`src/rtl/ahb_apb_pkg.sv`:
```
// Shared encodings and state type for the AHB-to-APB bridge.
package ahb_apb_pkg;

    localparam logic [1:0] HTRANS_IDLE   = 2'b00;
    localparam logic [1:0] HTRANS_BUSY   = 2'b01;
    localparam logic [1:0] HTRANS_NONSEQ = 2'b10;
    localparam logic [1:0] HTRANS_SEQ    = 2'b11;

    localparam logic HRESP_OKAY  = 1'b0;
    localparam logic HRESP_ERROR = 1'b1;

    localparam int N_COMPLETERS = 4;

    typedef enum logic [2:0] {
        ST_IDLE,
        ST_SETUP,
        ST_ACCESS,
        ST_ERR1,
        ST_ERR2
    } br_state_e;

endpackage

```
`src/rtl/ahb_apb_bridge_if.sv`:
```
// AHB slave-side and APB requester-side signal bundle of the bridge.
interface ahb_apb_bridge_if
    import ahb_apb_pkg::*;
#(
    parameter int ADDR_W = 32,
    parameter int DATA_W = 32
);
    logic                    HSEL;
    logic                    HWRITE;
    logic [1:0]              HTRANS;
    logic [ADDR_W-1:0]       HADDR;
    logic [DATA_W-1:0]       HWDATA;
    logic                    HREADY;
    logic                    HREADYOUT;
    logic [DATA_W-1:0]       HRDATA;
    logic                    HRESP;
    logic [ADDR_W-1:0]       PADDR;
    logic                    PWRITE;
    logic [DATA_W-1:0]       PWDATA;
    logic [N_COMPLETERS-1:0] PSEL;
    logic                    PENABLE;
    logic [DATA_W-1:0]       PRDATA;
    logic                    PREADY;
    logic                    PSLVERR;

    modport slave (
        input  HSEL, HWRITE, HTRANS, HADDR, HWDATA, HREADY,
        input  PRDATA, PREADY, PSLVERR,
        output HREADYOUT, HRDATA, HRESP,
        output PADDR, PWRITE, PWDATA, PSEL, PENABLE
    );

    modport master (
        output HSEL, HWRITE, HTRANS, HADDR, HWDATA, HREADY,
        output PRDATA, PREADY, PSLVERR,
        input  HREADYOUT, HRDATA, HRESP,
        input  PADDR, PWRITE, PWDATA, PSEL, PENABLE
    );

endinterface

```
`src/rtl/apb_psel_decode.sv`:
```
// Peripheral-select field to one-hot APB PSEL.
module apb_psel_decode
    import ahb_apb_pkg::*;
(
    input  logic [1:0]              sel,
    output logic [N_COMPLETERS-1:0] psel
);

    always_comb begin
        psel      = '0;
        psel[sel] = 1'b1;
    end

endmodule

```
`src/rtl/ahb_apb_bridge.sv`:
```
// AHB single-transfer to APB SETUP/ACCESS bridge with wait-state insertion.
// Define AHB_APB_PSLVERR_EN to map PSLVERR onto a two-cycle AHB ERROR.
module ahb_apb_bridge
    import ahb_apb_pkg::*;
#(
    parameter int ADDR_W   = 32,
    parameter int DATA_W   = 32,
    parameter int PSEL_LSB = 12
)(
    input logic              HCLK,
    input logic              HRESET,
    ahb_apb_bridge_if.slave  bus
);

    br_state_e               state_q, state_d;
    logic [ADDR_W-1:0]       paddr_q, paddr_d;
    logic                    pwrite_q, pwrite_d;
    logic [N_COMPLETERS-1:0] psel_q, psel_d, psel_dec;
    logic [DATA_W-1:0]       hrdata_q, hrdata_d;
    logic                    accept, idle_like, load;
    logic                    unused_htrans0;

    apb_psel_decode u_psel_decode (
        .sel  (bus.HADDR[PSEL_LSB+1:PSEL_LSB]),
        .psel (psel_dec)
    );

    assign unused_htrans0 = bus.HTRANS[0];
    assign accept = bus.HSEL & bus.HTRANS[1] & bus.HREADY;

`ifdef AHB_APB_PSLVERR_EN
    // ERR2 is the second ERROR cycle and also an AHB address-phase slot
    assign idle_like = (state_q == ST_IDLE) || (state_q == ST_ERR2);
    assign bus.HRESP = (state_q == ST_ERR1 || state_q == ST_ERR2)
                     ? HRESP_ERROR : HRESP_OKAY;
`else
    logic unused_pslverr;
    assign unused_pslverr = bus.PSLVERR;
    assign idle_like = (state_q == ST_IDLE);
    assign bus.HRESP = HRESP_OKAY;
`endif

    assign load = accept & idle_like;

    always_comb begin
        state_d  = state_q;
        paddr_d  = paddr_q;
        pwrite_d = pwrite_q;
        psel_d   = psel_q;
        hrdata_d = hrdata_q;
        if (load) begin
            paddr_d  = bus.HADDR;
            pwrite_d = bus.HWRITE;
            psel_d   = psel_dec;
        end
        unique case (state_q)
            ST_IDLE:   state_d = load ? ST_SETUP : ST_IDLE;
            ST_SETUP:  state_d = ST_ACCESS;
            ST_ACCESS: begin
                if (bus.PREADY) begin
                    psel_d = '0;
`ifdef AHB_APB_PSLVERR_EN
                    if (bus.PSLVERR) state_d = ST_ERR1;
                    else
`endif
                    begin
                        state_d = ST_IDLE;
                        if (!pwrite_q) hrdata_d = bus.PRDATA;
                    end
                end
            end
`ifdef AHB_APB_PSLVERR_EN
            ST_ERR1:   state_d = ST_ERR2;
            ST_ERR2:   state_d = load ? ST_SETUP : ST_IDLE;
`endif
            default:   state_d = ST_IDLE;
        endcase
    end

    always_ff @(posedge HCLK) begin
        if (HRESET) begin
            state_q  <= ST_IDLE;
            paddr_q  <= '0;
            pwrite_q <= 1'b0;
            psel_q   <= '0;
            hrdata_q <= '0;
        end else begin
            state_q  <= state_d;
            paddr_q  <= paddr_d;
            pwrite_q <= pwrite_d;
            psel_q   <= psel_d;
            hrdata_q <= hrdata_d;
        end
    end

    assign bus.HREADYOUT = idle_like;
    assign bus.HRDATA    = hrdata_q;
    assign bus.PADDR     = paddr_q;
    assign bus.PWRITE    = pwrite_q;
    assign bus.PWDATA    = bus.HWDATA;
    assign bus.PSEL      = psel_q;
    assign bus.PENABLE   = (state_q == ST_ACCESS);

endmodule

```
`src/flat_wrapper.sv`:
```
// flat-port wrapper written by rule: the top's interface ports become plain ports
module ahb_apb_bridge_flat import ahb_apb_pkg::*;
#(
    parameter int ADDR_W   = 32,
    parameter int DATA_W   = 32,
    parameter int PSEL_LSB = 12
)
  (HCLK, HRESET, bus_HSEL, bus_HWRITE, bus_HTRANS, bus_HADDR, bus_HWDATA, bus_HREADY, bus_PRDATA, bus_PREADY, bus_PSLVERR, bus_HREADYOUT, bus_HRDATA, bus_HRESP, bus_PADDR, bus_PWRITE, bus_PWDATA, bus_PSEL, bus_PENABLE);
  ahb_apb_bridge_if #(.ADDR_W(ADDR_W), .DATA_W(DATA_W)) bus_i ();
  input logic HCLK;
  input logic HRESET;
  input wire logic [$bits(bus_i.HSEL)-1:0] bus_HSEL;
  input wire logic [$bits(bus_i.HWRITE)-1:0] bus_HWRITE;
  input wire logic [$bits(bus_i.HTRANS)-1:0] bus_HTRANS;
  input wire logic [$bits(bus_i.HADDR)-1:0] bus_HADDR;
  input wire logic [$bits(bus_i.HWDATA)-1:0] bus_HWDATA;
  input wire logic [$bits(bus_i.HREADY)-1:0] bus_HREADY;
  input wire logic [$bits(bus_i.PRDATA)-1:0] bus_PRDATA;
  input wire logic [$bits(bus_i.PREADY)-1:0] bus_PREADY;
  input wire logic [$bits(bus_i.PSLVERR)-1:0] bus_PSLVERR;
  output wire logic [$bits(bus_i.HREADYOUT)-1:0] bus_HREADYOUT;
  output wire logic [$bits(bus_i.HRDATA)-1:0] bus_HRDATA;
  output wire logic [$bits(bus_i.HRESP)-1:0] bus_HRESP;
  output wire logic [$bits(bus_i.PADDR)-1:0] bus_PADDR;
  output wire logic [$bits(bus_i.PWRITE)-1:0] bus_PWRITE;
  output wire logic [$bits(bus_i.PWDATA)-1:0] bus_PWDATA;
  output wire logic [$bits(bus_i.PSEL)-1:0] bus_PSEL;
  output wire logic [$bits(bus_i.PENABLE)-1:0] bus_PENABLE;
  assign bus_i.HSEL = bus_HSEL;
  assign bus_i.HWRITE = bus_HWRITE;
  assign bus_i.HTRANS = bus_HTRANS;
  assign bus_i.HADDR = bus_HADDR;
  assign bus_i.HWDATA = bus_HWDATA;
  assign bus_i.HREADY = bus_HREADY;
  assign bus_i.PRDATA = bus_PRDATA;
  assign bus_i.PREADY = bus_PREADY;
  assign bus_i.PSLVERR = bus_PSLVERR;
  assign bus_HREADYOUT = bus_i.HREADYOUT;
  assign bus_HRDATA = bus_i.HRDATA;
  assign bus_HRESP = bus_i.HRESP;
  assign bus_PADDR = bus_i.PADDR;
  assign bus_PWRITE = bus_i.PWRITE;
  assign bus_PWDATA = bus_i.PWDATA;
  assign bus_PSEL = bus_i.PSEL;
  assign bus_PENABLE = bus_i.PENABLE;
  ahb_apb_bridge #(.ADDR_W(ADDR_W), .DATA_W(DATA_W), .PSEL_LSB(PSEL_LSB)) u_core (.HCLK(HCLK), .HRESET(HRESET), .bus(bus_i));
endmodule
```
`config.mk`:
```
export PLATFORM = ihp-sg13g2
export DESIGN_NAME = ahb_apb_bridge_flat
export DESIGN_NICKNAME = d
export VERILOG_FILES = /design/src/rtl/ahb_apb_pkg.sv /design/src/rtl/ahb_apb_bridge_if.sv /design/src/rtl/apb_psel_decode.sv /design/src/rtl/ahb_apb_bridge.sv /design/src/flat_wrapper.sv
export SDC_FILE = /design/constraint.sdc
export NUM_CORES = 1
export LEC_CHECK = 0
export ABC_AREA = 1
export BUFFER_PORTS_ARGS = -buffer_cell sg13g2_buf_2
export CAP_MARGIN = 40
export CELL_PAD_IN_SITES_DETAIL_PLACEMENT = 1
export CELL_PAD_IN_SITES_GLOBAL_PLACEMENT = 2
export CORE_MARGIN = 18
export CORE_UTILIZATION = 27
export CTS_CLUSTER_DIAMETER = 30
export DETAILED_ROUTE_END_ITERATION = 10
export PLACE_DENSITY_LB_ADDON = 0.1
export SYNTH_ARGS = -nofsm -noshare
export SYNTH_HDL_FRONTEND = slang
export SYNTH_HIERARCHICAL = 1
export SYNTH_SLANG_ARGS = --single-unit
```
`constraint.sdc`:
```
create_clock -name HCLK -period 0.9 [get_ports HCLK]
set_input_delay 0 -clock HCLK [delete_from_list [all_inputs] [get_ports HCLK]]
set_output_delay 0 -clock HCLK [all_outputs]
set_load 0.1 [all_outputs]
```
==> summary.txt, run 1 <==
Run status
  • Status: complete, but fails checks
  • Violations in the final reports: fanout limit, setup timing

Critical path
  • Worst setup path start: u_core/state_q[1]$_SDFFE_PP0P_
  • WP data arrival: between 1000 and 1500 ps
  • CP Capture Type: register
  • Register-to-register setup slack: -20 ps
  • Worst setup path endpoint: u_core/state_q[1]$_SDFFE_PP0P_
  • R2r worst-path depth: 9
  • Crit-path max FO: 3
  • RR Startpoint: u_core/state_q[1]$_SDFFE_PP0P_
  • Startpoint types: register
  • Worst Path Required: 1070 ps
  • CP Class: reg2reg
  • R2r endpoint: u_core/state_q[1]$_SDFFE_PP0P_

Floorplan
  • Row cnt: 41
  • Initial Util: 27.9%
  • Die Wd: roughly 200 um
  • Die area: around 38000 um^2
  • Tapcells: 0
  • Chip height: about 200 um
  • Placeable Area: approximately 25000 um^2
  • Boundary pin count: approximately 210

Synth
  • Count of cell types in the netlist: 19
  • Mapped Cells: a little over 500
  • Cell taking the most area after synthesis: dfrbpq_1
  • Top post-synthesis cells by area: dfrbpq_1, nor2_1, nand2_1, buf_1, inv_1
  • Top-area cell type share of the netlist area: between 50% and 60%
  • Top_reg_cell synth: dfrbpq_1
  • Seq/Total Area, Yosys: 50.7%
  • Number of synthesized register bits: 71
  • Cell Area, Synth: roughly 6900 um^2
  • Synth cell count leaders: nor2_1, inv_1, dfrbpq_1
  • Synth Warn #: 5
  • Cell with the most instances after synthesis: nor2_1
  • Synth Area per Inst: 13.6 um^2

Final layout
  • Fillers: 1733
  • Layout Utilization: a little under half
  • Multi-input logic area: 2640 um^2
  • Layout cell share with drive strength beyond 1: 33.0%
  • Register Area: 3480 um^2
  • Final nets: between 900 and 1000
  • Post-synthesis to final-layout area growth: 69.5%
  • Post-Layout Cell Count: 836
  • # diodes: 0

Timing
  • Final clock period utilization by the worst path: 102%
  • Final Setup Violations: 30
  • Worst-margin pin slew: between 200 and 250 ps
  • Final hold violation count: 0
  • Min cycle time layout: between 900 and 1000 ps
  • Worst setup margin: -21.4 ps
  • Hold WS: around 0.083 ps
  • RSZ-0062 raised after global routing: yes
  • Max-fanout violation count: 1
  • Max-slew headroom: 90.9%
  • Setup TNS: -194 ps
  • Final Skew: ~2.5 ps
  • Fmax: 1090 MHz
  • Final Max Slew Viols: 0

Detailed routing
  • Wire per inst: 22.3 um
  • Drt first pass iters: 4
  • Mean number of vias per cell: 4.69
  • Metal4 wire length: between 200 and 300 um
  • Initial DRC Count: around 190
  • Top layer in use: Metal5
  • DRC Markers: 0
  • WL Metal3: 7710 um
  • WL Metal2: about 11000 um
  • Antenna Violating Nets Remaining: 0
  • Routed WL: 18600 um
  • Total number of vias: between 3000 and 4000

Hold path
  • HP Class: in2out

Global route
  • Vias in the first global route: 4348
  • Initial antenna violation count: 0
  • First-pass GRT wire length: 29200 um
  • Largest net degree at the start of global routing: 17
  • Global-route usage over all layers: under 10%
  • Grt ovf: 0

Placed design
  • Gp weighted congestion: between 0.5 and 0.6
  • Port bufs: ~140
  • Placed cells: roughly 700
  • Detail Placement HPWL: 14100 um

Clocking
  • CTS tree: done
  • Root buffer cell: buf_8
  • CTS clk-pin slew, worst paths: around 30 ps
  • Clk sinks: 71
  • Clock latency on the worst-skew pair: 290 ps
  • CTS Buf Count: 17
  • H-tree levels: 4
  • Clk buf depth: 2

Pwr
  • Leakage power: about 0.83 uW
  • VDD IR-drop max: 0.00816 V
  • Pwr dens: 841 nW/um^2

Flow run
  • Max-Cap Viols: 0
[cells in the final DEF (no fill, tap or decap), drive strengths merged]
master       instances
inv                 84
nand2               71
nor2b               33
tiehi               71
dlygate4sd3         64
nand2b              32
and2                 2
nor3                 1
buf                254
nand3               38
a21oi                1
tielo                1
dfrbpq              71
nand4               32
nor2                81
[area by class of cell]
type | count | area share (%)
Tie cell | 72 | 4.49
Inverter | 75 | 3.63
Clock buffer | 23 | 6.82
Multi-Input combinational cell | 291 | 22.7
Timing Repair Buffer | 295 | 32.0
Clock inverter | 9 | 0.421
Sequential cell | 71 | 29.9
[repair_timing]
item,CTS,global route
hold buffers,64,0
endpoints found under the hold margin,68,0
pin swaps,13,16
resized for setup,27,58
setup buffers,11,13
setup endpoints to repair,29,71
[cell families (layout without fill, tap and decap cells)]
kind of cell / after synthesis / after routing / share of synthesized area, %
AOI/OAI and AO/OA: 1 / 1 / 0.132
buffers and inverters: 141 / 402 / 13.5
and+or+nand+nor: 290 / 290 / 35.4
other: 2 / 72 / 0.212
DFF: 71 / 71 / 50.7
[routing by layer]
metal   vias up  global-route usage (%)
Metal1     2137                       -
Metal2     1727                    17.5
Metal5        -                       0
Metal3       55                    9.82
Metal4        2                   0.139
[worst max-delay path, stage by stage (launching register included)]
cell	delay, ps
dfrbpq_2	190
buf_2	70
nor2_2	30
buf_2	80
buf_1	80
buf_1	60
buf_1	60
buf_1	70
buf_1	80
nor3_2	80
[flip-flops by register name (all words and copies together) (netlist names)]
register / count
u_core/bus.HRDATA: 32
u_core/bus.PWRITE: 1
u_core/bus.PSEL: 4
u_core/bus.PADDR: 32
u_core/state_q: 2
[power by group]
part	internal (uW)	switching, uW
registers	4430	46.6
clock network	2760	1150
logic	591	807
total	7780	2010
[worst min path at each step]
stage | startpoint | end | slack, ps | depth (start not counted)
3_3_place_gp | bus_HWDATA[19] | bus_PWDATA[19] | 0.4 | 0
3_5_place_dp | bus_HWDATA[19] | bus_PWDATA[19] | 0.4 | 0
2_1_floorplan | HRESET | u_core/state_q[1]$_SDFFE_PP0P_ | 60 | 1
6_report | bus_HWDATA[26] | bus_PWDATA[26] | 0.08 | 0
4_1_cts | bus_HWDATA[19] | bus_PWDATA[19] | 0.4 | 0
5_1_grt | bus_HWDATA[5] | bus_PWDATA[5] | 0.7 | 0
[through the flow]
stage,power [uW],area (um^2),worst slack [ps]
floorplan,5500,7400,9.92
global placement,5620,9080,8.99
detailed placement,5630,9080,-48.4
CTS,9820,11200,-43.3
global route,10100,11600,-104
finish,9780,11600,-21.4
(Power assumes the default switching activity.)
==> run 2, diff against run 1 <==
Settings changed: CORE_UTILIZATION 27 to 29.
Clock period 0.9 ns to 1.19 ns, I/O delays scaled along.
==> summary.txt, run 2 (synthesized netlist as in run 1, its figures left out) <==
Run status
  • Status: complete, but fails checks
  • Violations in the final reports: fanout limit

Clocking
  • CTS tree: done
  • Clk sinks: 71 (unchanged)
  • CTS Buf Count: 17 (unchanged)
  • CTS clk-pin slew, worst paths: 30 ps (about the same)
  • Root buffer cell: buf_8
  • # Post-CTS Setup Buffers: 0 (-11)
  • Clock latency on the worst-skew pair: 300 ps (about the same)
  • Clk buf depth: 2 (unchanged)
  • H-tree levels: 4 (unchanged)

Timing
  • Fmax: slightly below 1000 MHz
  • Final Skew: 11.5 ps (+8.91 ps)
  • Max-slew headroom: 90.9% (about the same)
  • RSZ-0062 raised after global routing: no
  • Final Setup Violations: 0 (-100%)
  • Worst setup margin: 151 ps (+173 ps)
  • Worst-margin pin slew: 228 ps (-0.851 ps)
  • Max-fanout violation count: 1 (unchanged)
  • Final Max Slew Viols: 0 (unchanged)
  • Final hold violation count: 0 (unchanged)
  • Setup TNS: 0 ps (+194 ps)
  • Final clock period utilization by the worst path: a little under 90%
  • Min cycle time layout: between 1000 and 1500 ps

Detailed routing
  • Routed WL: 17500 um (-6.0%)
  • WL Metal2: 9950 um (-6.6%)
  • Drt first pass iters: 4 (unchanged)
  • Metal4 wire length: 86 um (-67%)
  • Wire per inst: 22.1 um (-0.67%)
  • Mean number of vias per cell: 4.61 (-1.8%)
  • Total number of vias: 3643 (-7.1%)
  • DRC Markers: 0 (unchanged)
  • WL Metal3: 7470 um (-3.0%)
  • Antenna Violating Nets Remaining: 0 (unchanged)
  • Initial DRC Count: 125 (-34%)

Final layout
  • # diodes: 0 (unchanged)
  • Layout cell share with drive strength beyond 1: 22.3% (-11 points)
  • Post-Layout Cell Count: 791 (-5.4%)
  • Fillers: 1674 (-3.4%)
  • Post-synthesis to final-layout area growth: 51.8%
  • Post-route cell area: 10400 um^2 (-10%)
  • Final nets: 889 (-4.2%)
  • Commonest non-fill, non-tap cells in the layout: buf_2, inv_1, nor2_1, dfrbpq_1, tiehi
  • Commonest non-fill, non-tap cell in the layout: buf_2

Global route
  • Grt ovf: 0 (unchanged)
  • First-pass GRT wire length: 27700 um (-4.9%)
  • Initial antenna violation count: 0 (unchanged)
  • Global-route usage over all layers: 6.80% (+0.16 points)
  • Vias in the first global route: 4190 (-3.6%)
  • Largest net degree at the start of global routing: 17 (unchanged)

Pwr
  • VDD IR-drop max: 0.0109 V (+34%)
  • Leakage power: 0.794 uW (-4.8%)
  • Pwr dens: 689 nW/um^2 (-18%)

Critical path
  • CP Capture Type: output pin
  • Startpoint types: register
  • Worst Path Required: 1190 ps (+120 ps)
  • CP Class: reg2out
  • WP data arrival: 1040 ps (-50 ps)
  • Register-to-register setup slack: 200 ps (+220 ps)
  • Crit-path max FO: 8 (+5)

Floorplan
  • Die area: 36000 um^2 (-5.6%)
  • Tapcells: 0 (unchanged)
  • Row cnt: 40 (-2.4%)
  • Die Wd: 190 um (-2.9%)
  • Initial Util: 29.6% (+1.8 points)
  • Boundary pin count: 209 (unchanged)
  • Chip height: 190 um (-2.9%)
  • Placeable Area: 23200 um^2 (-6.0%)

Placed design
  • Detail Placement HPWL: 13800 um (-2.2%)
  • Placed cells: 703 (-2.1%)
  • Gp weighted congestion: 0.511 (-4.7%)
  • Port bufs: 141 (unchanged)
  • Setup Slack @ Placement: 132 ps (+180 ps)
  • Placed Area: 8590 um^2 (-5.4%)

Flow run
  • Max-Cap Viols: 0 (unchanged)

Hold path
  • HP Class: in2out
==> run 2: through the flow <==
step                      power (uW)  hold WS [ps]  util, %
after floorplan                 4150          58.7        -
after global placement          4180         0.398     37.1
after detailed placement        4190         0.398     37.1
after global routing            7440         0.708     45.0
after CTS                       7250         0.398     44.9
final                           7180        0.0807     45.0
==> run 2: layer usage <==
layer | GRT usage [%] | share of wire [%] | vias up
Metal5 | 0 | 0 | -
Metal4 | 0.137 | 0.49 | 0
Metal3 | 10.4 | 43 | 26
Metal2 | 17.5 | 57 | 1561
Metal1 | - | - | 2056
==> run 2: layout make-up <==
| class | count | area, um^2 | share of cell area (%) |
|---|---|---|---|
| Multi-Input combinational cell | 291 | 2440 | 23.4 |
| Clock inverter | 9 | 49.0 | 0.470 |
| Clock buffer | 17 | 749 | 7.19 |
| Inverter | 75 | 415 | 3.99 |
| Tie cell | 72 | 523 | 5.02 |
| Timing Repair Buffer | 256 | 2760 | 26.5 |
| Sequential cell | 71 | 3480 | 33.4 |
==> run 2: worst paths after layout <==
check	start	to	cells past startpoint
setup / recovery	u_core/state_q[0]$_SDFFE_PP0P_	bus_HREADYOUT	4
hold / removal	bus_HWDATA[13]	bus_PWDATA[13]	0
setup reg to reg	u_core/state_q[1]$_SDFFE_PP0P_	u_core/bus.HRDATA[27]$_SDFFE_PP0P_	7
hold reg to reg	u_core/bus.PSEL[3]$_SDFF_PP0_	u_core/bus.PSEL[3]$_SDFF_PP0_	2
==> run 2: timing repair <==
| action | CTS | global route |
|---|---|---|
| hold endpoints to repair | 66 | 0 |
| resized for setup | 0 | 4 |
| hold buffers | 62 | 0 |
| setup endpoints to repair | 0 | 8 |
==> run 2: worst max-delay path, cell delays in order, from the launching register on <==
cell and delay (ps):
dfrbpq_1 200, nor2_2 70, buf_2 110, buf_1 200, buf_8 170
==> run 2: where the power goes <==
| part | switching (uW) | internal [uW] |
|---|---|---|
| logic | 573 | 335 |
| registers | 30.7 | 3350 |
| clock network | 861 | 2030 |
| total | 1460 | 5710 |
==> run 3, diff against run 2 <==
Settings changed: ABC_AREA 1 to not set, CORE_UTILIZATION 29 to 31.
==> summary.txt, run 3 <==
Synth
  • Cell with the most instances after synthesis: dfrbpq_1
  • Seq/Total Area, Yosys: 54.2% (+3.5 points)
  • Top-area cell type share of the netlist area: 54.2% (+3.5 points)
  • Top post-synthesis cells by area: dfrbpq_1, nor2b_1, mux2_1, a21oi_1, nand3_1
  • Synth Warn #: 5 (unchanged)
  • Top_reg_cell synth: dfrbpq_1
  • Cell Area, Synth: 6420 um^2 (-6.5%)
  • Mapped Cells: 360 (-29%)
  • Synth cell count leaders: dfrbpq_1, nor2b_1, buf_1
  • Number of synthesized register bits: 71 (unchanged)
  • Synth Area per Inst: 17.8 um^2 (+31%)
  • Count of cell types in the netlist: 22 (+3)
  • Cell taking the most area after synthesis: dfrbpq_1

Clocking
  • CTS Buf Count: 17 (unchanged)
  • CTS tree: done
  • Clock latency on the worst-skew pair: 290 ps (about the same)
  • Root buffer cell: buf_8
  • Clk buf depth: 2 (unchanged)
  • H-tree levels: 4 (unchanged)
  • Clk sinks: 71 (unchanged)
  • CTS clk-pin slew, worst paths: 30 ps (about the same)

Run status
  • Violations in the final reports: fanout limit
  • Status: complete, but fails checks

Hold path
  • Hold Path Depth: 0 (unchanged)
  • Worst Hold Launch: bus_HWDATA[31]
  • Hold Path End: bus_PWDATA[31]
  • HP Class: in2out

Global route
  • Grt ovf: 0 (unchanged)
  • GRT Metal4 Usage: 0.0419% (-0.095 points)
  • Metal2 usage: 16.7% (-0.80 points)
  • GR Util Metal3: 11.3% (+0.90 points)
  • Vias in the first global route: 3659 (-13%)
  • Initial antenna violation count: 0 (unchanged)
  • First-pass GRT wire length: 24800 um (-11%)
  • Global-route usage over all layers: 6.86% (+0.067 points)
  • Top Usage Layer GRT: Metal2
  • Largest net degree at the start of global routing: 17 (unchanged)

Critical path
  • CP Class: reg2out
  • Worst Path Required: 1190 ps (about the same)
  • CP Capture Type: output pin
  • Crit-path max FO: 8 (unchanged)
  • Largest stage delay on the critical path: 190 ps (about the same)
  • Register-to-register setup slack: 150 ps (-50 ps)
  • R2r endpoint: u_core/bus.PADDR[14]$_SDFFE_PP0P_
  • WP data arrival: 1060 ps (+20 ps)
  • Worst path cell trace: or2_1 -> inv_2 -> buf_2 -> buf_16
  • RR Startpoint: u_core/state_q[0]$_SDFFE_PP0P_
  • CP max-delay cell: dfrbpq_1
  • R2r worst-path depth: 5 (-2)
  • Worst Path Buf+Inv: 3 (unchanged)
  • Startpoint types: register
  • CP top delay family: buffers and inverters

Pwr
  • Leakage power: 0.653 uW (-18%)
  • Pwr dens: 690 nW/um^2 (+0.19%)
  • VDD IR-drop max: 0.00559 V (-49%)

Floorplan
  • Row cnt: 37 (-7.5%)
  • Die Wd: 180 um (-5.2%)
  • Die area: 32400 um^2 (-10%)
  • Boundary pin count: 209 (unchanged)
  • Placeable Area: 20100 um^2 (-13%)
  • Initial Util: 32.0% (+2.3 points)
  • Tapcells: 0 (unchanged)
  • Chip height: 180 um (-5.2%)

Final layout
  • Layout cell share with drive strength beyond 1: 26.8% (+4.5 points)
  • Final nets: 748 (-16%)
  • Multi-input logic area: 2320 um^2 (-5.0%)
  • Post-route cell area: 9930 um^2 (-4.7%)
  • # diodes: 0 (unchanged)
  • Commonest non-fill, non-tap cell in the layout: buf_2
  • Post-Layout Cell Count: 650 (-18%)
  • Commonest non-fill, non-tap cells in the layout: buf_2, dfrbpq_1, tiehi, dlygate4sd3_1, nor2b_1
  • Fillers: 1353 (-19%)
  • Post-synthesis to final-layout area growth: 54.7%
  • Register Area: 3480 um^2 (unchanged)

Timing
  • Hold WS: 0.0794 ps (-0.00126 ps)
  • Min cycle time layout: 1060 ps (+17.7 ps)
  • Final hold violation count: 0 (unchanged)
  • Max-fanout violation count: 1 (unchanged)
  • RSZ-0062 raised after global routing: no
  • Fmax: 947 MHz (-1.7%)
  • Final Setup Violations: 0 (unchanged)
  • Setup TNS: 0 ps (unchanged)
  • Final Max Slew Viols: 0 (unchanged)
  • Final clock period utilization by the worst path: 88.8% (+1.5 points)
  • Max-slew headroom: 90.9% (about the same)
  • Final Skew: 3.21 ps (-8.25 ps)
  • Worst-margin pin slew: 228 ps (-0.0668 ps)

Detailed routing
  • Antenna Violating Nets Remaining: 0 (unchanged)
  • Routed WL: 16200 um (-7.3%)
  • Total number of vias: 3193 (-12%)
  • Initial DRC Count: 90 (-28%)
  • Mean number of vias per cell: 4.91 (+6.7%)
  • Drt first pass iters: 4 (unchanged)
  • Wire per inst: 25.0 um (+13%)
  • DRC Markers: 0 (unchanged)

Placed design
  • Placed Area: 8050 um^2 (-6.3%)
  • Port bufs: 141 (unchanged)
  • Detail Placement HPWL: 12600 um (-8.2%)
  • Placed cells: 558 (-21%)
  • Gp weighted congestion: 0.503 (-1.7%)

Flow run
  • Max-Cap Viols: 0 (unchanged)
-- run 3: cell count changes after synthesis, moves of 6 or more --
cell      before  now
nor2b_1       33   67
a21oi_1        1   38
nand2b_1      32    3
o21ai_1        0   37
buf_1         55   44
mux2_1         0   30
nand4_1       32    0
nand2_1       70    0
nor2_1        77    1
buf_8          0    6
inv_1         72    0
-- run 3: metal layers --
metal,routed length (um),part of all wire [%]
Metal5,0,0
Metal4,26,0.16
Metal2,8750,54
Metal3,7460,46
-- run 3: cells by family after synthesis --
| group | Yosys count | share of synthesized area [%] |
|---|---|---|
| muxes | 32 | 9.10 |
| and+or+nand+nor | 115 | 16.4 |
| DFF | 71 | 54.2 |
| other | 2 | 0.226 |
| buffers and inverters | 65 | 9.53 |
| AOI/OAI and AO/OA | 75 | 10.6 |
-- run 3: layout make-up --
class / instances / area share [%]
clock buffers: 17 / 7.55
multi-input cells: 222 / 23.4
flip-flops and latches: 71 / 35.0
clock inverters: 9 / 0.493
repair buffers: 258 / 28.2
inverters: 1 / 0.0731
tie cells: 72 / 5.26
-- run 3: repair_timing --
item	CTS	global route
setup buffers	0	0
hold buffers	66	0
gates resized for setup	0	1
endpoints found under the hold margin	70	0
endpoints found under the setup margin	0	1
-- run 3: where the power goes --
part / switching, uW / internal [uW]
Sequential: 17.3 / 3290
Combinational: 364 / 285
Clock: 862 / 2030
-- run 3: stage by stage --
| step | power [uW] | util (%) | setup WS [ps] |
|---|---|---|---|
| 2_1_floorplan | 3900 | - | 136 |
| 3_3_place_gp | 3850 | 40.1 | 161 |
| 3_5_place_dp | 3860 | 40.1 | 140 |
| 4_1_cts | 6920 | 49.5 | 11.9 |
| 5_1_grt | 7080 | 49.5 | 31.0 |
| 6_report | 6850 | 49.5 | 134 |
-- run 3: how the worst max path moves through the flow --
stage          slack (ps)                                 end  cells past startpoint                      startpoint
2_1_floorplan         140  u_core/bus.HRDATA[10]$_SDFFE_PP0P_                      3  u_core/bus.PWRITE$_SDFFE_PP0P_
3_3_place_gp          160   u_core/bus.PADDR[14]$_SDFFE_PP0P_                      5  u_core/state_q[0]$_SDFFE_PP0P_
3_5_place_dp          140   u_core/bus.PADDR[14]$_SDFFE_PP0P_                      5  u_core/state_q[0]$_SDFFE_PP0P_
4_1_cts                10                       bus_HREADYOUT                      4  u_core/state_q[0]$_SDFFE_PP0P_
5_1_grt                30                       bus_HREADYOUT                      4  u_core/state_q[0]$_SDFFE_PP0P_
6_report              130                       bus_HREADYOUT                      4  u_core/state_q[0]$_SDFFE_PP0P_
